This design was run with modified .lib files in place of the original ASAP7 PDK's. Gate delays, capacitances and power were changed (see the excerpt below), so these are not the results of the original ASAP7. The PDK's .lef, .gds and wire RC files are unchanged.

$ cat config.mk
export PLATFORM = asap7
export DESIGN_NAME = intdiv_sched
export DESIGN_NICKNAME = d
export VERILOG_FILES = /design/src/rtl/intdiv_sched.sv
export SDC_FILE = /design/constraint.sdc
export NUM_CORES = 1
export LEC_CHECK = 0
export BUFFER_PORTS_ARGS = -buffer_cell BUFx2_ASAP7_75t_R
export CORE_UTILIZATION = 60
export CORNER = TC
export DETAILED_ROUTE_END_ITERATION = 10
export PLACE_DENSITY = 0.82
export RECOVER_POWER = 50
export REMOVE_ABC_BUFFERS = 1
export SLEW_MARGIN = 15
export SYNTH_ARGS = -nofsm -noshare
export SYNTH_HDL_FRONTEND = slang
export SYNTH_SLANG_ARGS = --single-unit
export TC_NLDM_LIB_FILES = /design/modified/asap7sc7p5t_AO_RVT_TT_nldm_211120.lib /design/modified/asap7sc7p5t_INVBUF_RVT_TT_nldm_220122.lib /design/modified/asap7sc7p5t_OA_RVT_TT_nldm_211120.lib /design/modified/asap7sc7p5t_SIMPLE_RVT_TT_nldm_211120.lib /design/modified/asap7sc7p5t_SEQ_RVT_TT_nldm_220123.lib
$ cat constraint.sdc
# times in ps, capacitances in fF
create_clock -name clock -period 595 [get_ports clock]
set_input_delay 119 -clock clock [delete_from_list [all_inputs] [get_ports clock]]
set_output_delay 119 -clock clock [all_outputs]
set_load 1 [all_outputs]
$ cat src/rtl/intdiv_sched.sv
// Round-robin front end that shares one fixed-latency pipelined signed divider
// among NREQ requesters and steers results into per-requester result FIFOs.
module intdiv_sched #(
    parameter int N    = 4,
    parameter int LAT  = 6,
    parameter int NREQ = 2,
    parameter int FD   = 4
) (
    input  logic                clock,
    input  logic                reset,
    input  logic [NREQ-1:0]     req_valid,
    output logic [NREQ-1:0]     req_ready,
    input  logic [NREQ*N-1:0]   req_x,
    input  logic [NREQ*N-1:0]   req_y,
    output logic [N-1:0]        div_x,
    output logic [N-1:0]        div_y,
    input  logic [N-1:0]        div_z,
    input  logic [N-1:0]        div_r,
    output logic [NREQ-1:0]     rsp_valid,
    input  logic [NREQ-1:0]     rsp_ready,
    output logic [NREQ*N-1:0]   rsp_z,
    output logic [NREQ*N-1:0]   rsp_r,
    output logic [NREQ-1:0]     rsp_err,
    output logic                busy
);
    localparam int TW = (NREQ > 1) ? $clog2(NREQ) : 1;
    localparam int CW = $clog2(FD + 1);
    localparam int PW = (FD > 1) ? $clog2(FD) : 1;
    localparam int EW = 2 * N + 1;
    localparam logic [N-1:0] MIN_VAL = {1'b1, {(N-1){1'b0}}};

    typedef struct packed {
        logic          valid;
        logic [TW-1:0] tag;
        logic          dbz;
        logic          ovf;
        logic [N-1:0]  x;
    } shadow_t;

    function automatic logic [PW-1:0] fifo_inc(input logic [PW-1:0] p);
        return (int'(p) == FD - 1) ? '0 : p + 1'b1;
    endfunction

    logic [TW-1:0]   ptr_reg;
    shadow_t         shadow_reg [LAT];
    shadow_t         shadow_next;
    shadow_t         ret;
    logic [EW-1:0]   ret_entry;
    logic [NREQ-1:0] eligible;
    logic [NREQ-1:0] grant;
    logic            grant_any;
    logic [TW-1:0]   grant_idx;
    logic [N-1:0]    grant_x;
    logic [N-1:0]    grant_y;
    logic            grant_dbz;
    logic            grant_ovf;
    logic            issue_normal;
    logic [LAT-1:0]  stage_valid;

    // Two passes give "first eligible at or after the pointer, wrapping".
    always_comb begin
        grant     = '0;
        grant_any = 1'b0;
        grant_idx = '0;
        grant_x   = '0;
        grant_y   = '0;
        for (int k = 0; k < NREQ; k++) begin
            if (!grant_any && eligible[k] && k >= int'(ptr_reg)) begin
                grant_any = 1'b1;
                grant[k]  = 1'b1;
                grant_idx = TW'(k);
                grant_x   = req_x[k*N +: N];
                grant_y   = req_y[k*N +: N];
            end
        end
        for (int k = 0; k < NREQ; k++) begin
            if (!grant_any && eligible[k]) begin
                grant_any = 1'b1;
                grant[k]  = 1'b1;
                grant_idx = TW'(k);
                grant_x   = req_x[k*N +: N];
                grant_y   = req_y[k*N +: N];
            end
        end
    end

    assign req_ready    = grant;
    assign grant_dbz    = (grant_y == '0);
    assign grant_ovf    = (grant_x == MIN_VAL) && (grant_y == '1);
    assign issue_normal = grant_any && !grant_dbz && !grant_ovf;
    // Idle and locally-resolved ops feed the divider a harmless 0/1.
    assign div_x        = issue_normal ? grant_x : '0;
    assign div_y        = issue_normal ? grant_y : N'(1);

    always_ff @(posedge clock) begin
        if (reset) begin
            ptr_reg <= '0;
        end else if (grant_any) begin
            ptr_reg <= (int'(grant_idx) == NREQ - 1) ? '0 : grant_idx + 1'b1;
        end
    end

    assign shadow_next.valid = grant_any;
    assign shadow_next.tag   = grant_idx;
    assign shadow_next.dbz   = grant_dbz;
    assign shadow_next.ovf   = grant_ovf;
    assign shadow_next.x     = grant_x;

    // Shadow pipe runs in lockstep with the divider; it never stalls.
    always_ff @(posedge clock) begin
        if (reset) begin
            for (int i = 0; i < LAT; i++) begin
                shadow_reg[i] <= '0;
            end
        end else begin
            shadow_reg[0] <= shadow_next;
            for (int i = 1; i < LAT; i++) begin
                shadow_reg[i] <= shadow_reg[i-1];
            end
        end
    end

    generate
        for (genvar gi = 0; gi < LAT; gi++) begin : g_stage
            assign stage_valid[gi] = shadow_reg[gi].valid;
        end
    endgenerate

    assign ret = shadow_reg[LAT-1];

    // Divide-by-zero wins over overflow when both could apply.
    always_comb begin
        ret_entry = {div_z, div_r, 1'b0};
        if (ret.dbz) begin
            ret_entry = {{N{1'b1}}, ret.x, 1'b1};
        end else if (ret.ovf) begin
            ret_entry = {MIN_VAL, {N{1'b0}}, 1'b1};
        end
    end

    generate
        for (genvar gi = 0; gi < NREQ; gi++) begin : g_req
            logic [CW-1:0] inflight_reg;
            logic [CW-1:0] count_reg;
            logic [PW-1:0] wr_ptr_reg;
            logic [PW-1:0] rd_ptr_reg;
            logic [EW-1:0] mem_reg [FD];
            logic          push;
            logic          pop;

            assign push          = ret.valid && (ret.tag == TW'(gi));
            assign pop           = rsp_valid[gi] && rsp_ready[gi];
            // Credit counts only registered state; a pop this cycle frees a slot next cycle.
            assign eligible[gi]  = !reset && req_valid[gi] &&
                                   ((int'(inflight_reg) + int'(count_reg)) < FD);
            assign rsp_valid[gi] = (count_reg != '0);
            assign {rsp_z[gi*N +: N], rsp_r[gi*N +: N], rsp_err[gi]} =
                rsp_valid[gi] ? mem_reg[rd_ptr_reg] : '0;

            always_ff @(posedge clock) begin
                if (push) begin
                    mem_reg[wr_ptr_reg] <= ret_entry;
                end
            end

            always_ff @(posedge clock) begin
                if (reset) begin
                    inflight_reg <= '0;
                    count_reg    <= '0;
                    wr_ptr_reg   <= '0;
                    rd_ptr_reg   <= '0;
                end else begin
                    if (grant[gi] && !push) begin
                        inflight_reg <= inflight_reg + 1'b1;
                    end else if (!grant[gi] && push) begin
                        inflight_reg <= inflight_reg - 1'b1;
                    end
                    if (push && !pop) begin
                        count_reg <= count_reg + 1'b1;
                    end else if (!push && pop) begin
                        count_reg <= count_reg - 1'b1;
                    end
                    if (push) begin
                        wr_ptr_reg <= fifo_inc(wr_ptr_reg);
                    end
                    if (pop) begin
                        rd_ptr_reg <= fifo_inc(rd_ptr_reg);
                    end
                end
            end
        end
    endgenerate

    assign busy = (|stage_valid) || (|rsp_valid);

endmodule

$ cat asap7_excerpts/config.mk
# Excerpt of asap7/config.mk
# A value set with ?= is a default, which the design's own settings replace.
export DONT_USE_CELLS          = *x1p*_ASAP7* *xp*_ASAP7*
export DONT_USE_CELLS          += SDF* ICG*
export IO_PLACER_H             ?= M4
export IO_PLACER_V             ?= M5
export MIN_ROUTING_LAYER       ?= M2
export MIN_CLK_ROUTING_LAYER   ?= M4
export MAX_ROUTING_LAYER       ?= M7
$ cat asap7_excerpts/tech.lef
# Excerpt of asap7/lef/asap7_tech_1x_201209.lef
LAYER M1
  TYPE ROUTING ;
  DIRECTION VERTICAL ;
  PITCH 0.036 ;
  WIDTH 0.018 ;
END M1
LAYER M2
  TYPE ROUTING ;
  DIRECTION HORIZONTAL ;
  WIDTH 0.018 ;
  PITCH 0.045 0.036 ;
END M2
LAYER M3
  TYPE ROUTING ;
  DIRECTION VERTICAL ;
  PITCH 0.036 ;
  WIDTH 0.018 ;
END M3
LAYER M4
  TYPE ROUTING ;
  DIRECTION HORIZONTAL ;
  PITCH 0.048 ;
  WIDTH 0.024 ;
END M4
LAYER M5
  TYPE ROUTING ;
  DIRECTION VERTICAL ;
  PITCH 0.048 ;
  WIDTH 0.024 ;
END M5
LAYER M6
  TYPE ROUTING ;
  DIRECTION HORIZONTAL ;
  PITCH 0.064 ;
  WIDTH 0.032 ;
END M6
LAYER M7
  TYPE ROUTING ;
  DIRECTION VERTICAL ;
  PITCH 0.064 ;
  WIDTH 0.032 ;
  TYPE ROUTING ;
  DIRECTION VERTICAL ;
END M7
# Excerpt of asap7/lef/asap7sc7p5t_28_R_1x_220121a.lef
SITE asap7sc7p5t
  CLASS CORE ;
  SIZE 0.054 BY 0.270 ;
END asap7sc7p5t
$ cat asap7_excerpts/setRC.tcl
# Excerpt of asap7/setRC.tcl
# Resistance in kohm and capacitance in fF, per um of wire. Final timing uses extracted values instead.
set_layer_rc -layer M2 -resistance 4.62311E-02 -capacitance 1.84542E-01
set_layer_rc -layer M3 -resistance 3.63251E-02 -capacitance 1.53955E-01
set_layer_rc -layer M4 -resistance 2.03083E-02 -capacitance 1.89434E-01
set_layer_rc -layer M5 -resistance 1.93005E-02 -capacitance 1.71593E-01
set_layer_rc -layer M6 -resistance 1.18619E-02 -capacitance 1.76146E-01
set_layer_rc -layer M7 -resistance 1.25311E-02 -capacitance 1.47030E-01
set_wire_rc -signal -resistance 3.23151E-02 -capacitance 1.73323E-01
set_wire_rc -clock -resistance 5.13971E-02 -capacitance 1.44549E-01
$ cat asap7_excerpts/modified/cells.lib
/* modified .lib (not the original values) */
/* An excerpt, not the whole library; the values are the modified ones that the flow read. It holds,
   for a selection of cell families, the type with the most total area after synthesis of the first
   run. It also covers part of the worst setup path after synthesis of the first run. Delay tables
   are given for some arcs of that path, cut to the rows and columns near its slews and loads. Where
   several tables fit an arc's edges, the slowest sets its delay; tables that set no delay on this
   path are left out. The other tables are samples, cut to their first index points. Units and
   nominal conditions, the same in each file, are given once. Other cells, attributes and tables are
   omitted. */
/* /design/modified/asap7sc7p5t_AO_RVT_TT_nldm_211120.lib (modified) */
library (asap7sc7p5t_AO_RVT_TT_nldm_211120) {
  delay_model : table_lookup;
  capacitive_load_unit (1,ff);
  leakage_power_unit : "1pW";
  time_unit : "1ps";
  voltage_unit : "1V";
  nom_voltage : 0.7;
  lu_table_template (delay_template_7x7_x1) {
    variable_1 : input_net_transition;
    variable_2 : total_output_net_capacitance;
  }
  cell (AO21x1_ASAP7_75t_R) {
    area : 0.08748;
    leakage_power () {
      value : 124.973;
    }
    pin (Y) {
      direction : output;
      function : "(A1 * A2) + (B)";
    }
    pin (A1) {
      direction : input;
      capacitance : 0.505983;
    }
    pin (A2) {
      direction : input;
      capacitance : 0.518718;
    }
    pin (B) {
      direction : input;
      capacitance : 0.519371;
    }
  }
  cell (AO33x2_ASAP7_75t_R) {
    area : 0.1458;
    pin (Y) {
      direction : output;
      function : "(A1 * A2 * A3) + (B1 * B2 * B3)";
      timing () {
        related_pin : "A3";
        timing_sense : positive_unate;
        timing_type : combinational;
        when : "(A1 * A2 * B1 * B2 * !B3)";
        cell_fall (delay_template_7x7_x1) {
          index_1 ("10, 20, 40");
          index_2 ("1.44, 2.88, 5.76");
          values ( \
            "35.1269, 38.5763, 44.0126", \
            "37.3253, 40.779, 46.1792", \
            "41.5483, 44.9942, 50.45" \
          );
        }
      }
    }
    pin (A1) {
      direction : input;
      capacitance : 0.448345;
    }
    pin (A2) {
      direction : input;
      capacitance : 0.390359;
    }
    pin (A3) {
      direction : input;
      capacitance : 0.42057;
    }
    pin (B1) {
      direction : input;
      capacitance : 0.478156;
    }
    pin (B2) {
      direction : input;
      capacitance : 0.425778;
    }
    pin (B3) {
      direction : input;
      capacitance : 0.445021;
    }
  }
}
/* /design/modified/asap7sc7p5t_INVBUF_RVT_TT_nldm_220122.lib (modified) */
library (asap7sc7p5t_INVBUF_RVT_TT_nldm_211120) {
  lu_table_template (delay_template_7x7_x1) {
    variable_1 : input_net_transition;
    variable_2 : total_output_net_capacitance;
  }
  cell (BUFx2_ASAP7_75t_R) {
    area : 0.0729;
    leakage_power () {
      value : 180.082;
    }
    pin (Y) {
      direction : output;
      function : "A";
    }
    pin (A) {
      direction : input;
      capacitance : 0.507565;
    }
  }
  cell (BUFx6f_ASAP7_75t_R) {
    area : 0.1458;
    pin (Y) {
      direction : output;
      function : "A";
      timing () {
        related_pin : "A";
        timing_sense : positive_unate;
        timing_type : combinational;
        cell_fall (delay_template_7x7_x1) {
          index_1 ("5, 10, 20");
          index_2 ("2.88, 5.76, 11.52, 23.04");
          values ( \
            "14.9045, 17.018, 20.5523, 26.8608", \
            "16.6247, 18.74, 22.2814, 28.5996", \
            "19.9848, 22.0702, 25.6119, 31.9151" \
          );
        }
      }
    }
    pin (A) {
      direction : input;
      capacitance : 1.14273;
    }
  }
  cell (INVx1_ASAP7_75t_R) {
    area : 0.04374;
    leakage_power () {
      value : 52.182;
    }
    pin (Y) {
      direction : output;
      function : "!A";
      timing () {
        related_pin : "A";
        timing_sense : negative_unate;
        timing_type : combinational;
        cell_rise (delay_template_7x7_x1) {
          index_1 ("5, 10, 20");
          index_2 ("0.72, 1.44");
          values ( \
            "6.49272, 9.25077", \
            "8.1774, 10.9189", \
            "10.8976, 14.3525" \
          );
        }
      }
    }
    pin (A) {
      direction : input;
      capacitance : 0.564134;
    }
  }
}
/* /design/modified/asap7sc7p5t_OA_RVT_TT_nldm_211120.lib (modified) */
library (asap7sc7p5t_OA_RVT_TT_nldm_211120) {
  lu_table_template (delay_template_7x7_x1) {
    variable_1 : input_net_transition;
    variable_2 : total_output_net_capacitance;
  }
  power_lut_template (power_template_7x7_x1) {
    variable_1 : input_transition_time;
    variable_2 : total_output_net_capacitance;
  }
  cell (OA211x2_ASAP7_75t_R) {
    area : 0.11664;
    pin (Y) {
      direction : output;
      function : "(A1 * B * C) + (A2 * B * C)";
      timing () {
        related_pin : "A2";
        timing_sense : positive_unate;
        timing_type : combinational;
        cell_fall (delay_template_7x7_x1) {
          index_1 ("5, 10, 20");
          index_2 ("1.44, 2.88, 5.76");
          values ( \
            "30.2955, 34.1071, 40.2107", \
            "31.5715, 35.3718, 41.4631", \
            "34.3618, 38.1578, 44.2569" \
          );
        }
      }
    }
    pin (A1) {
      direction : input;
      capacitance : 0.492973;
    }
    pin (A2) {
      direction : input;
      capacitance : 0.522077;
    }
    pin (B) {
      direction : input;
      capacitance : 0.39775;
    }
    pin (C) {
      direction : input;
      capacitance : 0.408499;
    }
  }
  cell (OA21x2_ASAP7_75t_R) {
    area : 0.10206;
    leakage_power () {
      value : 218.721;
    }
    pin (Y) {
      direction : output;
      function : "(A1 * B) + (A2 * B)";
      timing () {
        related_pin : "A1";
        timing_sense : positive_unate;
        timing_type : combinational;
        cell_rise (delay_template_7x7_x1) {
          index_1 ("20, 40");
          index_2 ("1.44, 2.88, 5.76");
          values ( \
            "24.8187, 28.2934, 34.4246", \
            "30.1639, 33.7138, 39.8285" \
          );
        }
      }
      internal_power () {
        related_pin : "B";
        when : "(!A1 * A2)";
        rise_power (power_template_7x7_x1) {
          index_1 ("5, 10");
          index_2 ("1.44, 2.88, 5.76");
          values ( \
            "0.169916, 0.178127, 0.186458", \
            "0.166293, 0.174257, 0.182801" \
          );
        }
      }
    }
    pin (A1) {
      direction : input;
      capacitance : 0.560231;
    }
    pin (A2) {
      direction : input;
      capacitance : 0.59074;
    }
    pin (B) {
      direction : input;
      capacitance : 0.578381;
    }
  }
}
/* /design/modified/asap7sc7p5t_SIMPLE_RVT_TT_nldm_211120.lib (modified) */
library (asap7sc7p5t_SIMPLE_RVT_TT_nldm_211120) {
  lu_table_template (delay_template_7x7_x1) {
    variable_1 : input_net_transition;
    variable_2 : total_output_net_capacitance;
  }
  power_lut_template (power_template_7x7_x1) {
    variable_1 : input_transition_time;
    variable_2 : total_output_net_capacitance;
  }
  cell (AND2x2_ASAP7_75t_R) {
    area : 0.08748;
    leakage_power () {
      value : 151.284;
    }
    pin (Y) {
      direction : output;
      function : "(A * B)";
      timing () {
        related_pin : "A";
        timing_sense : positive_unate;
        timing_type : combinational;
        cell_rise (delay_template_7x7_x1) {
          index_1 ("5, 10, 20");
          index_2 ("1.44, 2.88, 5.76");
          values ( \
            "14.7162, 17.4298, 22.1446", \
            "15.6335, 18.339, 23.0719", \
            "17.3819, 20.0827, 24.8035" \
          );
        }
      }
    }
    pin (A) {
      direction : input;
      capacitance : 0.521992;
    }
    pin (B) {
      direction : input;
      capacitance : 0.568428;
    }
  }
  cell (FAx1_ASAP7_75t_R) {
    area : 0.20412;
    leakage_power () {
      value : 231.286;
    }
    pin (CON) {
      direction : output;
      function : "(!A * !B) + (!A * !CI) + (!B * !CI)";
      timing () {
        related_pin : "A";
        timing_sense : negative_unate;
        timing_type : combinational;
        cell_rise (delay_template_7x7_x1) {
          index_1 ("5, 10, 20");
          index_2 ("0.72, 1.44");
          values ( \
            "19.4293, 25.1288", \
            "21.0477, 26.8016", \
            "23.9436, 29.6903" \
          );
        }
      }
    }
    pin (SN) {
      direction : output;
      function : "(A * B * !CI) + (A * !B * CI) + (!A * B * CI) + (!A * !B * !CI)";
    }
    pin (A) {
      direction : input;
      capacitance : 1.58946;
    }
    pin (B) {
      direction : input;
      capacitance : 1.73714;
    }
    pin (CI) {
      direction : input;
      capacitance : 1.30018;
    }
  }
  cell (NAND2x1_ASAP7_75t_R) {
    area : 0.08748;
    leakage_power () {
      value : 114.957;
    }
    pin (Y) {
      direction : output;
      function : "(!A) + (!B)";
      internal_power () {
        related_pin : "B";
        rise_power (power_template_7x7_x1) {
          index_1 ("5, 10, 20");
          index_2 ("0.72, 1.44, 2.88");
          values ( \
            "0.242369, 0.25201, 0.259819", \
            "0.232834, 0.240388, 0.249125", \
            "0.223401, 0.229149, 0.237855" \
          );
        }
      }
    }
    pin (A) {
      direction : input;
      capacitance : 1.12881;
    }
    pin (B) {
      direction : input;
      capacitance : 1.12898;
    }
  }
  cell (NAND3x2_ASAP7_75t_R) {
    area : 0.2916;
    pin (Y) {
      direction : output;
      function : "(!A) + (!B) + (!C)";
      timing () {
        related_pin : "C";
        timing_sense : negative_unate;
        timing_type : combinational;
        cell_rise (delay_template_7x7_x1) {
          index_1 ("10, 20, 40");
          index_2 ("1.44, 2.88, 5.76, 11.52");
          values ( \
            "16.407, 19.5649, 25.696, 37.5388", \
            "20.0854, 23.1056, 29.2538, 41.1056", \
            "27.0306, 30.6967, 36.8776, 48.7883" \
          );
        }
      }
    }
    pin (A) {
      direction : input;
      capacitance : 3.01398;
    }
    pin (B) {
      direction : input;
      capacitance : 2.94618;
    }
    pin (C) {
      direction : input;
      capacitance : 2.71852;
    }
  }
  cell (NOR2x1_ASAP7_75t_R) {
    area : 0.08748;
    leakage_power () {
      value : 74.6771;
    }
    pin (Y) {
      direction : output;
      function : "(!A * !B)";
      timing () {
        related_pin : "A";
        timing_sense : negative_unate;
        timing_type : combinational;
        cell_rise (delay_template_7x7_x1) {
          index_1 ("5, 10, 20");
          index_2 ("0.72, 1.44");
          values ( \
            "5.12787, 6.67802", \
            "5.95863, 7.52101", \
            "7.27763, 9.01616" \
          );
        }
      }
    }
    pin (A) {
      direction : input;
      capacitance : 1.05143;
    }
    pin (B) {
      direction : input;
      capacitance : 1.06804;
    }
  }
  cell (OR4x1_ASAP7_75t_R) {
    area : 0.10206;
    leakage_power () {
      value : 129.687;
    }
    pin (Y) {
      direction : output;
      function : "(A) + (B) + (C) + (D)";
    }
    pin (A) {
      direction : input;
      capacitance : 0.530596;
    }
    pin (B) {
      direction : input;
      capacitance : 0.491151;
    }
    pin (C) {
      direction : input;
      capacitance : 0.487522;
    }
    pin (D) {
      direction : input;
      capacitance : 0.504836;
    }
  }
  cell (OR5x1_ASAP7_75t_R) {
    area : 0.11664;
    pin (Y) {
      direction : output;
      function : "(A) + (B) + (C) + (D) + (E)";
      timing () {
        related_pin : "B";
        timing_sense : positive_unate;
        timing_type : combinational;
        cell_fall (delay_template_7x7_x1) {
          index_1 ("5, 10, 20");
          index_2 ("2.88, 5.76");
          values ( \
            "29.1638, 35.8105", \
            "29.752, 36.4063", \
            "30.9472, 37.5954" \
          );
        }
      }
    }
    pin (A) {
      direction : input;
      capacitance : 0.459828;
    }
    pin (B) {
      direction : input;
      capacitance : 0.418004;
    }
    pin (C) {
      direction : input;
      capacitance : 0.416525;
    }
    pin (D) {
      direction : input;
      capacitance : 0.417086;
    }
    pin (E) {
      direction : input;
      capacitance : 0.45029;
    }
  }
  cell (XNOR2x2_ASAP7_75t_R) {
    area : 0.16038;
    leakage_power () {
      value : 279.114;
    }
    pin (Y) {
      direction : output;
      function : "(A * B) + (!A * !B)";
      timing () {
        related_pin : "A";
        timing_sense : positive_unate;
        timing_type : combinational;
        when : "B";
        cell_rise (delay_template_7x7_x1) {
          index_1 ("5, 10, 20");
          index_2 ("1.44, 2.88, 5.76");
          values ( \
            "13.8533, 16.1913, 20.2063", \
            "14.5838, 16.9214, 20.9372", \
            "16.006, 18.3359, 22.3367" \
          );
        }
      }
    }
    pin (A) {
      direction : input;
      capacitance : 0.855936;
    }
    pin (B) {
      direction : input;
      capacitance : 0.827506;
    }
  }
}
/* /design/modified/asap7sc7p5t_SEQ_RVT_TT_nldm_220123.lib (modified) */
library (asap7sc7p5t_SEQ_RVT_TT_nldm_220123) {
  lu_table_template (delay_template_7x7) {
    variable_1 : input_net_transition;
    variable_2 : total_output_net_capacitance;
  }
  power_lut_template (passive_power_template_7x1) {
    variable_1 : input_transition_time;
  }
  cell (DFFHQNx1_ASAP7_75t_R) {
    area : 0.2916;
    leakage_power () {
      value : 312.442;
    }
    pin (QN) {
      direction : output;
      function : "IQN";
      timing () {
        related_pin : "CLK";
        timing_sense : non_unate;
        timing_type : rising_edge;
        cell_rise (delay_template_7x7) {
          index_1 ("5, 10, 20");
          index_2 ("0.72, 1.44");
          values ( \
            "41.2593, 45.5475", \
            "42.7779, 47.0709", \
            "45.6452, 49.9395" \
          );
        }
      }
    }
    pin (CLK) {
      direction : input;
      capacitance : 0.41302;
      internal_power () {
        when : "(!D * !QN)";
        fall_power (passive_power_template_7x1) {
          index_1 ("5, 10");
          values ( \
            "0.763203, 0.758639" \
          );
        }
      }
    }
    pin (D) {
      direction : input;
      capacitance : 0.486175;
    }
    ff (IQN,IQNN) {
      clocked_on : "CLK";
      next_state : "!D";
    }
  }
}
# results with the modified .lib
The excerpt's cells in the synthesized netlist of the first run --
Cells by type:
- DFFHQNx1 | number 145, total area 42.282 um2
- NAND2x1 | number 123, total area 10.760 um2
- OA21x2 | number 97, total area 9.900 um2
- OA211x2 | number 42, total area 4.899 um2
- NOR2x1 | number 46, total area 4.024 um2
- INVx1 | number 64, total area 2.799 um2
- BUFx2 | number 38, total area 2.770 um2
- AND2x2 | number 17, total area 1.487 um2
- XNOR2x2 | number 9, total area 1.443 um2
- FAx1 | number 4, total area 0.816 um2
- AO21x1 | number 9, total area 0.787 um2
- OR4x1 | number 7, total area 0.714 um2
- BUFx6f | number 4, total area 0.583 um2
- NAND3x2 | number 2, total area 0.583 um2
- AO33x2 | number 2, total area 0.292 um2
- OR5x1 | number 1, total area 0.117 um2
- other types (21) | number 54, total area 6.357 um2
- total | number 664, total area 90.615 um2

Slew, load and delay along the worst setup path after synthesis of the first run --
OpenSTA, ideal clock, no wires.
Launch: path type input port to output port, arrival at the input port 119.0 ps
Arc by arc:
- BUFx6f | arc A to Y, transitions fall to fall, input transition 0.0 ps, load 7.08 fF, arc delay 16.1 ps, arrival at the output 135.1 ps
- OR5x1 | arc B to Y, transitions fall to fall, input transition 12.0 ps, load 3.09 fF, arc delay 30.5 ps, arrival at the output 165.6 ps
- OA211x2 | arc A2 to Y, transitions fall to fall, input transition 18.4 ps, load 1.14 fF, arc delay 33.1 ps, arrival at the output 198.7 ps
- BUFx6f | arc A to Y, transitions fall to fall, input transition 14.0 ps, load 5.24 fF, arc delay 19.7 ps, arrival at the output 218.4 ps
- AO33x2 | arc A3 to Y, transitions fall to fall, input transition 10.1 ps, load 2.59 fF, arc delay 37.9 ps, arrival at the output 256.3 ps
- NAND3x2 | arc C to Y, transitions fall to rise, input transition 15.8 ps, load 3.22 fF, arc delay 22.4 ps, arrival at the output 278.6 ps
- OA21x2 | arc A1 to Y, transitions rise to rise, input transition 28.3 ps, load 1.00 fF, arc delay 26.0 ps, arrival at the output 304.6 ps
End of the path: arrival 304.6 ps, data required time 476.0 ps, setup slack 171.4 ps

# results with the modified .lib
==> results of run 1 <==
==> power by group through the flow <==
stage | sequential [mW] | combinational, mW | clock, mW
detailed placement | 0.499 | 0.276 | 0
floorplan | 0.502 | 0.204 | 0
global route | 0.489 | 0.287 | 0.313
CTS | 0.488 | 0.277 | 0.303
finish | 0.488 | 0.275 | 0.300
global placement | 0.498 | 0.273 | 0
==> cell usage after synthesis, drive strengths merged, types with 2 or more instances <==
master	number
OR2	4
AND3	8
XNOR2	9
NOR2	46
BUF	43
XOR2	5
OR4	7
AO21	9
AO221	2
NAND2	123
OA211	42
OR3	5
AND4	3
INV	67
AOI21	2
AO22	7
AO33	2
AND2	17
FA	4
DFFHQN	145
OA21	97
OAI22	5
NAND3	4
==> area by class of cell <==
cell class / instances / area share
inverter: 67 / 0.0297
timing repair buffer: 64 / 0.0473
multi-input combinational: 409 / 0.421
tap: 90 / 0.0264
sequential: 145 / 0.425
clock buffer: 19 / 0.0363
clock inverter: 13 / 0.0145
==> logic make-up (layout without fill, tap and decap cells) <==
kind of cell    after synthesis  count (layout)  share of synthesized area
simple gates                219             219                      0.220
buf+inv                     110             163                     0.0711
xor+xnor                     14              14                     0.0248
flops                       145             145                      0.467
fa+ha+maj                     5               5                     0.0105
compound gates              171             171                      0.207
==> worst min path at each step <==
stage	depth (start not counted)	from	to	slack, ps
finish	1	shadow_reg[4][6]	shadow_reg[5][6]	34
global placement	1	shadow_reg[1][4]	shadow_reg[2][4]	38
detailed placement	1	shadow_reg[2][2]	shadow_reg[3][2]	38
global route	1	shadow_reg[4][6]	shadow_reg[5][6]	35
CTS	1	shadow_reg[2][1]	shadow_reg[3][1]	34
floorplan	1	shadow_reg[0][0]	shadow_reg[1][0]	37
==> metal layers <==
| layer | part of all wire | wire, um | track usage |
|---|---|---|---|
| M2 | 0.39 | 552 | 0.186 |
| M3 | 0.49 | 691 | 0.172 |
| M4 | 0.086 | 121 | 0.0346 |
| M5 | 0.026 | 37 | 0.0309 |
| M6 | 0 | 0 | 0 |
| M7 | 0 | 0 | 0 |
==> through the flow <==
stage | cells | power [mW] | utilization
floorplan | 621 | 0.706 | -
global placement | 775 | 0.770 | 0.634
detailed placement | 775 | 0.775 | 0.634
CTS | 807 | 1.07 | 0.668
global route | 807 | 1.09 | 0.668
finish | 807 | 1.06 | 0.668
==> worst reg2reg max path, stage delays in order, from the launching register on <==
cell	delay (ps)
DFFHQNx1_ASAP7_75t_R	70
AOI211x1_ASAP7_75t_R	25
OR5x1_ASAP7_75t_R	36
AO21x1_ASAP7_75t_R	25
INVx1_ASAP7_75t_R	45
NAND2x1_ASAP7_75t_R	28
FAx1_ASAP7_75t_R	68
NAND2x1_ASAP7_75t_R	21
OA211x2_ASAP7_75t_R	27
==> impl_metrics.tcl, run 1 <==
set metrics [dict create \
    status "finished clean" \
    sequential_cell_area_um2 42.3 \
    synth_top_area_share 0.467 \
    dieWidth_um 14.3 \
    total_buffers_and_inverters_traversed_by_the_critical_path 2 \
    async_reset_ff_frac 0 \
    via_per_inst 6.79 \
    yosys.cell_types.count 37 \
    post-route-worst-setup-slack_ps 93.2 \
    startpoint_type "flip-flop" \
    clock_latency_ps 76 \
    crit_cells 8 \
    peakVddDrop_mv 3.13 \
    finalWorstPathRequiredPeriod_ps 502 \
    crit_path_end "div_y[1]" \
    cts_inserted_buffers 17 \
    port-buffer-count 60 \
    largest_register_ff_count 72 \
    syn_avg_cell_area_um2 0.136 \
    worst_hold_slack_across_all_endpoints_ps 34.2 \
    place.detailed.hpwl_um 959 \
    worst_hold_path_type "flip-flop to flip-flop" \
    grt_setup_unrepaired "false" \
    worstPathCellList "AOI211x1, OR5x1, AO21x1, INVx1, AO33x2, NAND3x2, OA21x2, BUFx2" \
    cp_data_arrival_time_ps 383 \
    clock_sink_count 145 \
    power_frac_comb 0.258 \
    synth_top_flop_cell "DFFHQNx1_ASAP7_75t_R" \
    capturing_point_of_the_worst_reg2reg_path "g_req[0].inflight_reg[1]" \
    route.final.wire_length_mm 1.40 \
    design.final.nets 738 \
    fillers 711 \
    criticalPathCategory "flip-flop to output port" \
    r2r_slack_ps 239 \
    synth_area_leader_cell "DFFHQNx1_ASAP7_75t_R" \
    finalClockSkew_ps 4.46 \
    worstPathRequired_ps 476 \
    yosysWarnings 1 \
    globalRouteTotalUtil 0.0869 \
    cts_hold_buffers 0 \
    finalWeightedCongestion 0.543 \
    ys_seq_elements 145 \
    dp_worst_setup_slack_ps 136 \
    final_layout_size_suffix_gt1_frac 0.389 \
    clk_root_buffer_cell "BUFx4_ASAP7_75t_R" \
    wl_per_cell_um 1.74 \
    drt_iter0_markers 100 \
    dr_total_vias 5479 \
    finalHoldViolations 0 \
    critPathSlowestCell "DFFHQNx1_ASAP7_75t_R" \
    power_switching_share 0.239 \
    ctsResizeCount 0 \
    clk_pin_slew_worst_paths_ps 14 \
    post_synth_instance_area_um2 90.6 \
    maxSlewHeadroom 0.274 \
    grt_start_max_net_pins 45 \
    vias_in_the_first_global_route 5243 \
    dp_area_um2 94.5 \
    rows 45 \
    ant_diodes 0 \
    power_frac_seq 0.459 \
    r2r.worst_path.cells 8 \
    register_area_share_after_synthesis 0.467 \
    finalMaxSlewViolations 0 \
    cellInternalPower_mw 0.808 \
    setup_viol_count_final 0 \
    gr-total-overflow 0 \
    max_stage_delay_ps 70 \
    postCtsSetupRepairBufs 0 \
    initial_utilization 0.608 \
    setup.worst_path.start "g_req[0].count_reg[1]" \
    setup-tns-final_ps 0 \
    reg2reg_from "g_req[0].count_reg[1]" \
    io_pins 61 \
    leakage_power_summed_over_all_cells_nw 114 \
    number_of_design_rule_violations_left_after_detail_routing 0 \
    synthToLayoutAreaGrowth_pct 9.81 \
    max-clock-path-buffers 2 \
    end_kind "output port" \
    cts_tree "built" \
    p_switching_mw 0.254 \
    p_clk_frac 0.282 \
    synthTopCellsByArea "DFFHQNx1_ASAP7_75t_R, NAND2x1_ASAP7_75t_R, OA21x2_ASAP7_75t_R" \
    route.antenna.remaining_nets 0 \
    die_area_um2 204 \
    mostFrequentLayoutCell "DFFHQNx1_ASAP7_75t_R" \
    fmax_mhz 1990 \
    first_pass_grt_wire_length_mm 2.34 \
    multi_input_comb_area_um2 41.9 \
    htree_num_levels 4 \
    timing.max_cap.violations 0 \
    final.period_utilization 0.843 \
    crit_family "compound AO/OA/AOI/OAI gates" \
    detailedRoute.firstPassIterationCount 4 \
    synthesis.instances 664 \
    fp.coreArea_um2 149 \
    timing.critical_path.fanout_max 16 \
    worstMarginPinSlew_ps 232 \
    final_cell_mix "DFFHQNx1_ASAP7_75t_R, NAND2x1_ASAP7_75t_R, OA21x2_ASAP7_75t_R" \
    chipHeight_um 14.3 \
    power.density_nw_per_um2 10700 \
    design_area_um2 99.5 \
]
Note: power is estimated with default switching activity, not from simulation.
==> inputs of run 2 (changes only) <==
==> constraint.sdc (replaced) <==
# times in ps, capacitances in fF
create_clock -name clock -period 520 [get_ports clock]
set_input_delay 104 -clock clock [delete_from_list [all_inputs] [get_ports clock]]
set_output_delay 104 -clock clock [all_outputs]
set_load 1 [all_outputs]
# results with the modified .lib
==> run 2 against run 1 <==
Sequential power grew 14%. Combinational power is 16% higher. First-iteration DRC count rose by 29%. Final area down 0.19%. Largest power group unchanged.
==> impl_metrics.tcl, run 2 (same netlist as run 1, synthesis figures left out) <==
set metrics [dict create \
    clk_root_buffer_cell "BUFx4_ASAP7_75t_R" \
    grt_setup_unrepaired "false" \
    route.final.wire_length_mm 1.42 \
    finalMaxSlewViolations 0 \
    gr-total-overflow 0 \
    worstPathCellList "AOI211x1, OR5x1, AO21x1, INVx1, AO33x2, NAND3x2, OA21x2, BUFx2" \
    ctsResizeCount 0 \
    postCtsSetupRepairBufs 0 \
    max_stage_delay_ps 70 \
    htree_num_levels 4 \
    fmax_mhz 2050 \
    final_layout_size_suffix_gt1_frac 0.387 \
    maxSlewHeadroom 0.241 \
    peakVddDrop_mv 3.59 \
    final_cell_mix "DFFHQNx1_ASAP7_75t_R, NAND2x1_ASAP7_75t_R, OA21x2_ASAP7_75t_R" \
    worstMarginPinSlew_ps 243 \
    cts_inserted_buffers 17 \
    port-buffer-count 60 \
    finalWorstPathRequiredPeriod_ps 487 \
    drt_iter0_markers 129 \
    finalWeightedCongestion 0.539 \
    r2r.worst_path.cells 8 \
    power.density_nw_per_um2 12400 \
    multi_input_comb_area_um2 41.9 \
    ant_diodes 0 \
    vias_in_the_first_global_route 5222 \
    synthToLayoutAreaGrowth_pct 9.61 \
    critPathSlowestCell "DFFHQNx1_ASAP7_75t_R" \
    cts_hold_buffers 0 \
    finalHoldViolations 0 \
    place.detailed.hpwl_um 954 \
    initial_utilization 0.608 \
    status "finished clean" \
    finalClockSkew_ps 4.39 \
    cp_data_arrival_time_ps 383 \
    largest_register_ff_count 72 \
    crit_cells 8 \
    cts_tree "built" \
    die_area_um2 204 \
    via_per_inst 6.89 \
    io_pins 61 \
    sequential_cell_area_um2 42.3 \
    leakage_power_summed_over_all_cells_nw 114 \
    worst_hold_path_type "flip-flop to flip-flop" \
    setup_viol_count_final 0 \
    crit_family "compound AO/OA/AOI/OAI gates" \
    dr_total_vias 5545 \
    timing.critical_path.fanout_max 16 \
    clk_pin_slew_worst_paths_ps 13 \
    design.final.nets 737 \
    wl_per_cell_um 1.76 \
    rows 45 \
    min_delay_path_depth 1 \
    max-clock-path-buffers 2 \
    mostFrequentLayoutCell "DFFHQNx1_ASAP7_75t_R" \
    end_kind "output port" \
    number_of_design_rule_violations_left_after_detail_routing 0 \
    first_pass_grt_wire_length_mm 2.35 \
    startpoint_type "flip-flop" \
    fillers 750 \
    dieWidth_um 14.3 \
    timing.max_cap.violations 0 \
    chipHeight_um 14.3 \
    detailedRoute.firstPassIterationCount 4 \
    fp.coreArea_um2 149 \
    globalRouteTotalUtil 0.0871 \
    criticalPathCategory "flip-flop to output port" \
    grt_start_max_net_pins 45 \
    route.antenna.remaining_nets 0 \
    utilization_after_layout 0.667 \
    clock_sink_count 145 \
    final.period_utilization 0.937 \
    clock_latency_ps 75 \
    setup-tns-final_ps 0 \
    total_buffers_and_inverters_traversed_by_the_critical_path 2 \
    worstPathRequired_ps 416 \
]
[run 2: cell count changes in the layout (fill, tap and decap cells not counted), sizes merged]
cell / change
CKINVDC: -1
INV: -2
BUF: +1
[run 2: power breakdown]
| part | internal [mW] | leakage (nW) | total, mW | switching [mW] |
|---|---|---|---|---|
| Combinational | 0.189 | 61.2 | 0.320 | 0.131 |
| Clock | 0.233 | 9.04 | 0.354 | 0.120 |
| Sequential | 0.519 | 43.6 | 0.554 | 0.0344 |
| Total | 0.942 | 114 | 1.23 | 0.285 |
[run 2: layer usage]
layer / global-route usage / share of wire / wire length [um]
M2: 0.195 / 0.40 / 567
M4: 0.0323 / 0.091 / 129
M7: 0 / 0 / 0
M3: 0.169 / 0.48 / 687
M6: 0 / 0 / 0
M5: 0.0291 / 0.023 / 33
[run 2: final timing paths]
kind	from	to	slack, ps
max reg2reg	g_req[0].count_reg[1]	g_req[0].inflight_reg[1]	163
min reg2reg	shadow_reg[4][0]	shadow_reg[5][0]	34
min	shadow_reg[4][0]	shadow_reg[5][0]	34
max	g_req[0].count_reg[1]	div_y[2]	33
[run 2: through the flow]
| stage | worst slack (ps) | instance area [um^2] | total power, mW | std cells | hold slack, ps |
|---|---|---|---|---|---|
| finish | 32.6 | 99.3 | 1.23 | 805 | 34.4 |
| detailed placement | 61.5 | 94.4 | 0.887 | 774 | 37.9 |
| floorplan | 121 | 87.1 | 0.808 | 621 | 37.1 |
| global placement | 68.5 | 94.4 | 0.882 | 774 | 37.7 |
| global route | 15.1 | 99.3 | 1.26 | 805 | 34.8 |
| CTS | 39.2 | 99.4 | 1.23 | 805 | 34.8 |
[run 2: area by class of cell]
| type | count | share of cell area |
|---|---|---|
| sequential | 145 | 0.426 |
| multi-input combinational | 409 | 0.422 |
| timing repair buffer | 63 | 0.0465 |
| clock buffer | 21 | 0.0408 |
| inverter | 67 | 0.0298 |
| tap | 90 | 0.0264 |
| clock inverter | 10 | 0.00910 |
==> inputs of run 3 (changes only) <==
--- a/config.mk
+++ b/config.mk
@@ -6,10 +6,11 @@
 export NUM_CORES = 1
 export LEC_CHECK = 0
 export BUFFER_PORTS_ARGS = -buffer_cell BUFx2_ASAP7_75t_R
-export CORE_UTILIZATION = 60
+export CORE_UTILIZATION = 54
 export CORNER = TC
 export DETAILED_ROUTE_END_ITERATION = 10
-export PLACE_DENSITY = 0.82
+export MAX_ROUTING_LAYER = M5
+export PLACE_DENSITY = 0.78
 export RECOVER_POWER = 50
 export REMOVE_ABC_BUFFERS = 1
 export SLEW_MARGIN = 15
==> constraint.sdc (replaced) <==
# times in ps, capacitances in fF
create_clock -name clock -period 395 [get_ports clock]
set_input_delay 79 -clock clock [delete_from_list [all_inputs] [get_ports clock]]
set_output_delay 79 -clock clock [all_outputs]
set_load 1 [all_outputs]
# results with the modified .lib
==> run 3 against run 2 <==
The run now ends with negative setup slack unresolved. Core utilization shrank 4.7 points. Wire length grew 2.0%. First-iteration DRC count grew 12%. Register-to-register slack lost 92 ps. Setup slack lost 37 ps. Non-clock buffer count grew 16. Clock power grew 37%. Critical path depth is the same. Sequential share of layout area shrank 0.90 points. Sequential cell count is the same. Clock-buffer cell count grew 8. Largest power group unchanged. Highest routed layer unchanged.
==> impl_metrics.tcl, run 3 (same netlist as run 1, synthesis figures left out) <==
set metrics [dict create \
    status "finished with violations" \
    failed_checks "negative setup slack" \
    final_layout_size_suffix_gt1_frac 0.408 \
    route.antenna.remaining_nets 0 \
    design_area_um2 101 \
    sequential_cell_area_um2 42.3 \
    clock_sink_count 145 \
    leakage_power_summed_over_all_cells_nw 119 \
    detailedRoute.firstPassIterationCount 4 \
    via_per_inst 6.70 \
    finalWeightedCongestion 0.592 \
    timing.max_cap.violations 0 \
    worst_hold_path_type "input port to flip-flop" \
    vias_in_the_first_global_route 5331 \
    end_kind "output port" \
    ant_diodes 0 \
    cp_data_arrival_time_ps 321 \
    clk_root_buffer_cell "BUFx4_ASAP7_75t_R" \
    initial_utilization 0.553 \
    multi_input_comb_area_um2 42.0 \
    maxSlewHeadroom 0.250 \
    clock_latency_ps 75 \
    worstPathCellList "INVx2, AND5x1, AO21x1, INVx3, AO32x1, NAND3x2, OA21x2, BUFx3" \
    gr-total-overflow 0 \
    finalHoldViolations 0 \
    cts_hold_buffers 0 \
    route.final.wire_length_mm 1.45 \
    design.final.nets 755 \
    cts_tree "built" \
    drt_iter0_markers 144 \
    routed-wl-m4_um 122 \
    setup-tns-final_ps -16.9 \
    htree_num_levels 4 \
    worst_hold_slack_across_all_endpoints_ps 22.3 \
    max_stage_delay_ps 48 \
    wl_per_cell_um 1.75 \
    grt_setup_unrepaired "true" \
    clk_pin_slew_worst_paths_ps 12 \
    m2_length_um 581 \
    dieWidth_um 15.0 \
    final.period_utilization 1.01 \
    finalMaxSlewViolations 0 \
    critPathSlowestCell "DFFHQNx1_ASAP7_75t_R" \
    criticalPathCategory "flip-flop to output port" \
    number_of_design_rule_violations_left_after_detail_routing 0 \
    cts_inserted_buffers 17 \
    max-clock-path-buffers 2 \
    place.detailed.hpwl_um 955 \
    setup_viol_count_final 4 \
    rows 47 \
    fp.coreArea_um2 164 \
    mostFrequentLayoutCell "DFFHQNx1_ASAP7_75t_R" \
    m3_wirelength_um 708 \
    placed_cells 783 \
    io_pins 61 \
    first_pass_grt_wire_length_mm 2.40 \
    chipHeight_um 15.0 \
    peakVddDrop_mv 4.63 \
    final_cell_mix "DFFHQNx1_ASAP7_75t_R, NAND2x1_ASAP7_75t_R, OA21x2_ASAP7_75t_R" \
    worstPathRequired_ps 316 \
    fillers 772 \
    dp_area_um2 95.0 \
    power.density_nw_per_um2 16500 \
    worstMarginPinSlew_ps 240 \
    post-route-worst-setup-slack_ps -4.56 \
    grt_start_max_net_pins 45 \
    dr_total_vias 5541 \
    port-buffer-count 60 \
    startpoint_type "flip-flop" \
    layout.cells.non_filler 827 \
    finalClockSkew_ps 4.40 \
    die_area_um2 224 \
    globalRouteTotalUtil 0.106 \
    largest_register_ff_count 72 \
    fmax_mhz 2500 \
    finalWorstPathRequiredPeriod_ps 400 \
    timing.critical_path.fanout_max 8 \
    synthToLayoutAreaGrowth_pct 12.0 \
]
[run 3: cell types whose count changed in the layout (fill, tap and decap cells not counted), sizes merged]
cell,previous run,this run
BUF,84,108
INV,77,70
OA211,42,43
[run 3: worst paths after layout]
check / from / to / slack (ps) / cells past startpoint
worst max-delay path: ptr_reg / div_y[3] / -5 / 8
worst min-delay path: req_x[0] / shadow_reg[0][0] / 22 / 2
worst max register to register: g_req[0].inflight_reg[2] / g_req[0].inflight_reg[1] / 71 / 9
worst min register to register: shadow_reg[2][6] / shadow_reg[3][6] / 34 / 1
[run 3: through the flow]
| stage | power, mW | util | setup slack [ps] |
|---|---|---|---|
| floorplan | 1.06 | - | 46.0 |
| global placement | 1.18 | 0.580 | 24.3 |
| detailed placement | 1.18 | 0.580 | 18.4 |
| CTS | 1.68 | 0.618 | -5.24 |
| global route | 1.72 | 0.620 | -14.8 |
| finish | 1.67 | 0.620 | -4.56 |
[run 3: area by class of cell]
cell class / count / area share
clock buffer: 29 / 0.0493
timing repair inverter: 1 / 0.000431
sequential: 145 / 0.417
inverter: 67 / 0.0296
tap: 94 / 0.0270
clock inverter: 2 / 0.00144
timing repair buffer: 79 / 0.0612
multi-input combinational: 410 / 0.414
[run 3: layer usage]
layer	vias to the layer above	global-route usage	part of all wire
M7	-	-	0
M6	0	-	0
M5	0	0.0244	0.023
M4	39	0.0332	0.084
M3	258	0.168	0.49
M2	2961	0.173	0.40
M1	2283	-	-
[run 3: what timing repair did]
action                     4_1_cts  5_1_grt
setup endpoints to repair        6        6
resized for setup                7        6
pin swaps                       11        5
cloned                           2        0
setup buffers                    9        2
hold endpoints to repair         0        0
[run 3: power by group]
part,internal [mW],switching [mW]
Combinational,0.281,0.187
Clock,0.343,0.141
Sequential,0.684,0.0359
Total,1.31,0.364
[run 3: worst max-delay path: cells and delay by family (launching register included)]
kind,cells,cell delay (ps)
and+or+nand+nor,2,57
DFF,1,48
buffers and inverters,3,47
AOI/OAI and AO/OA,3,91
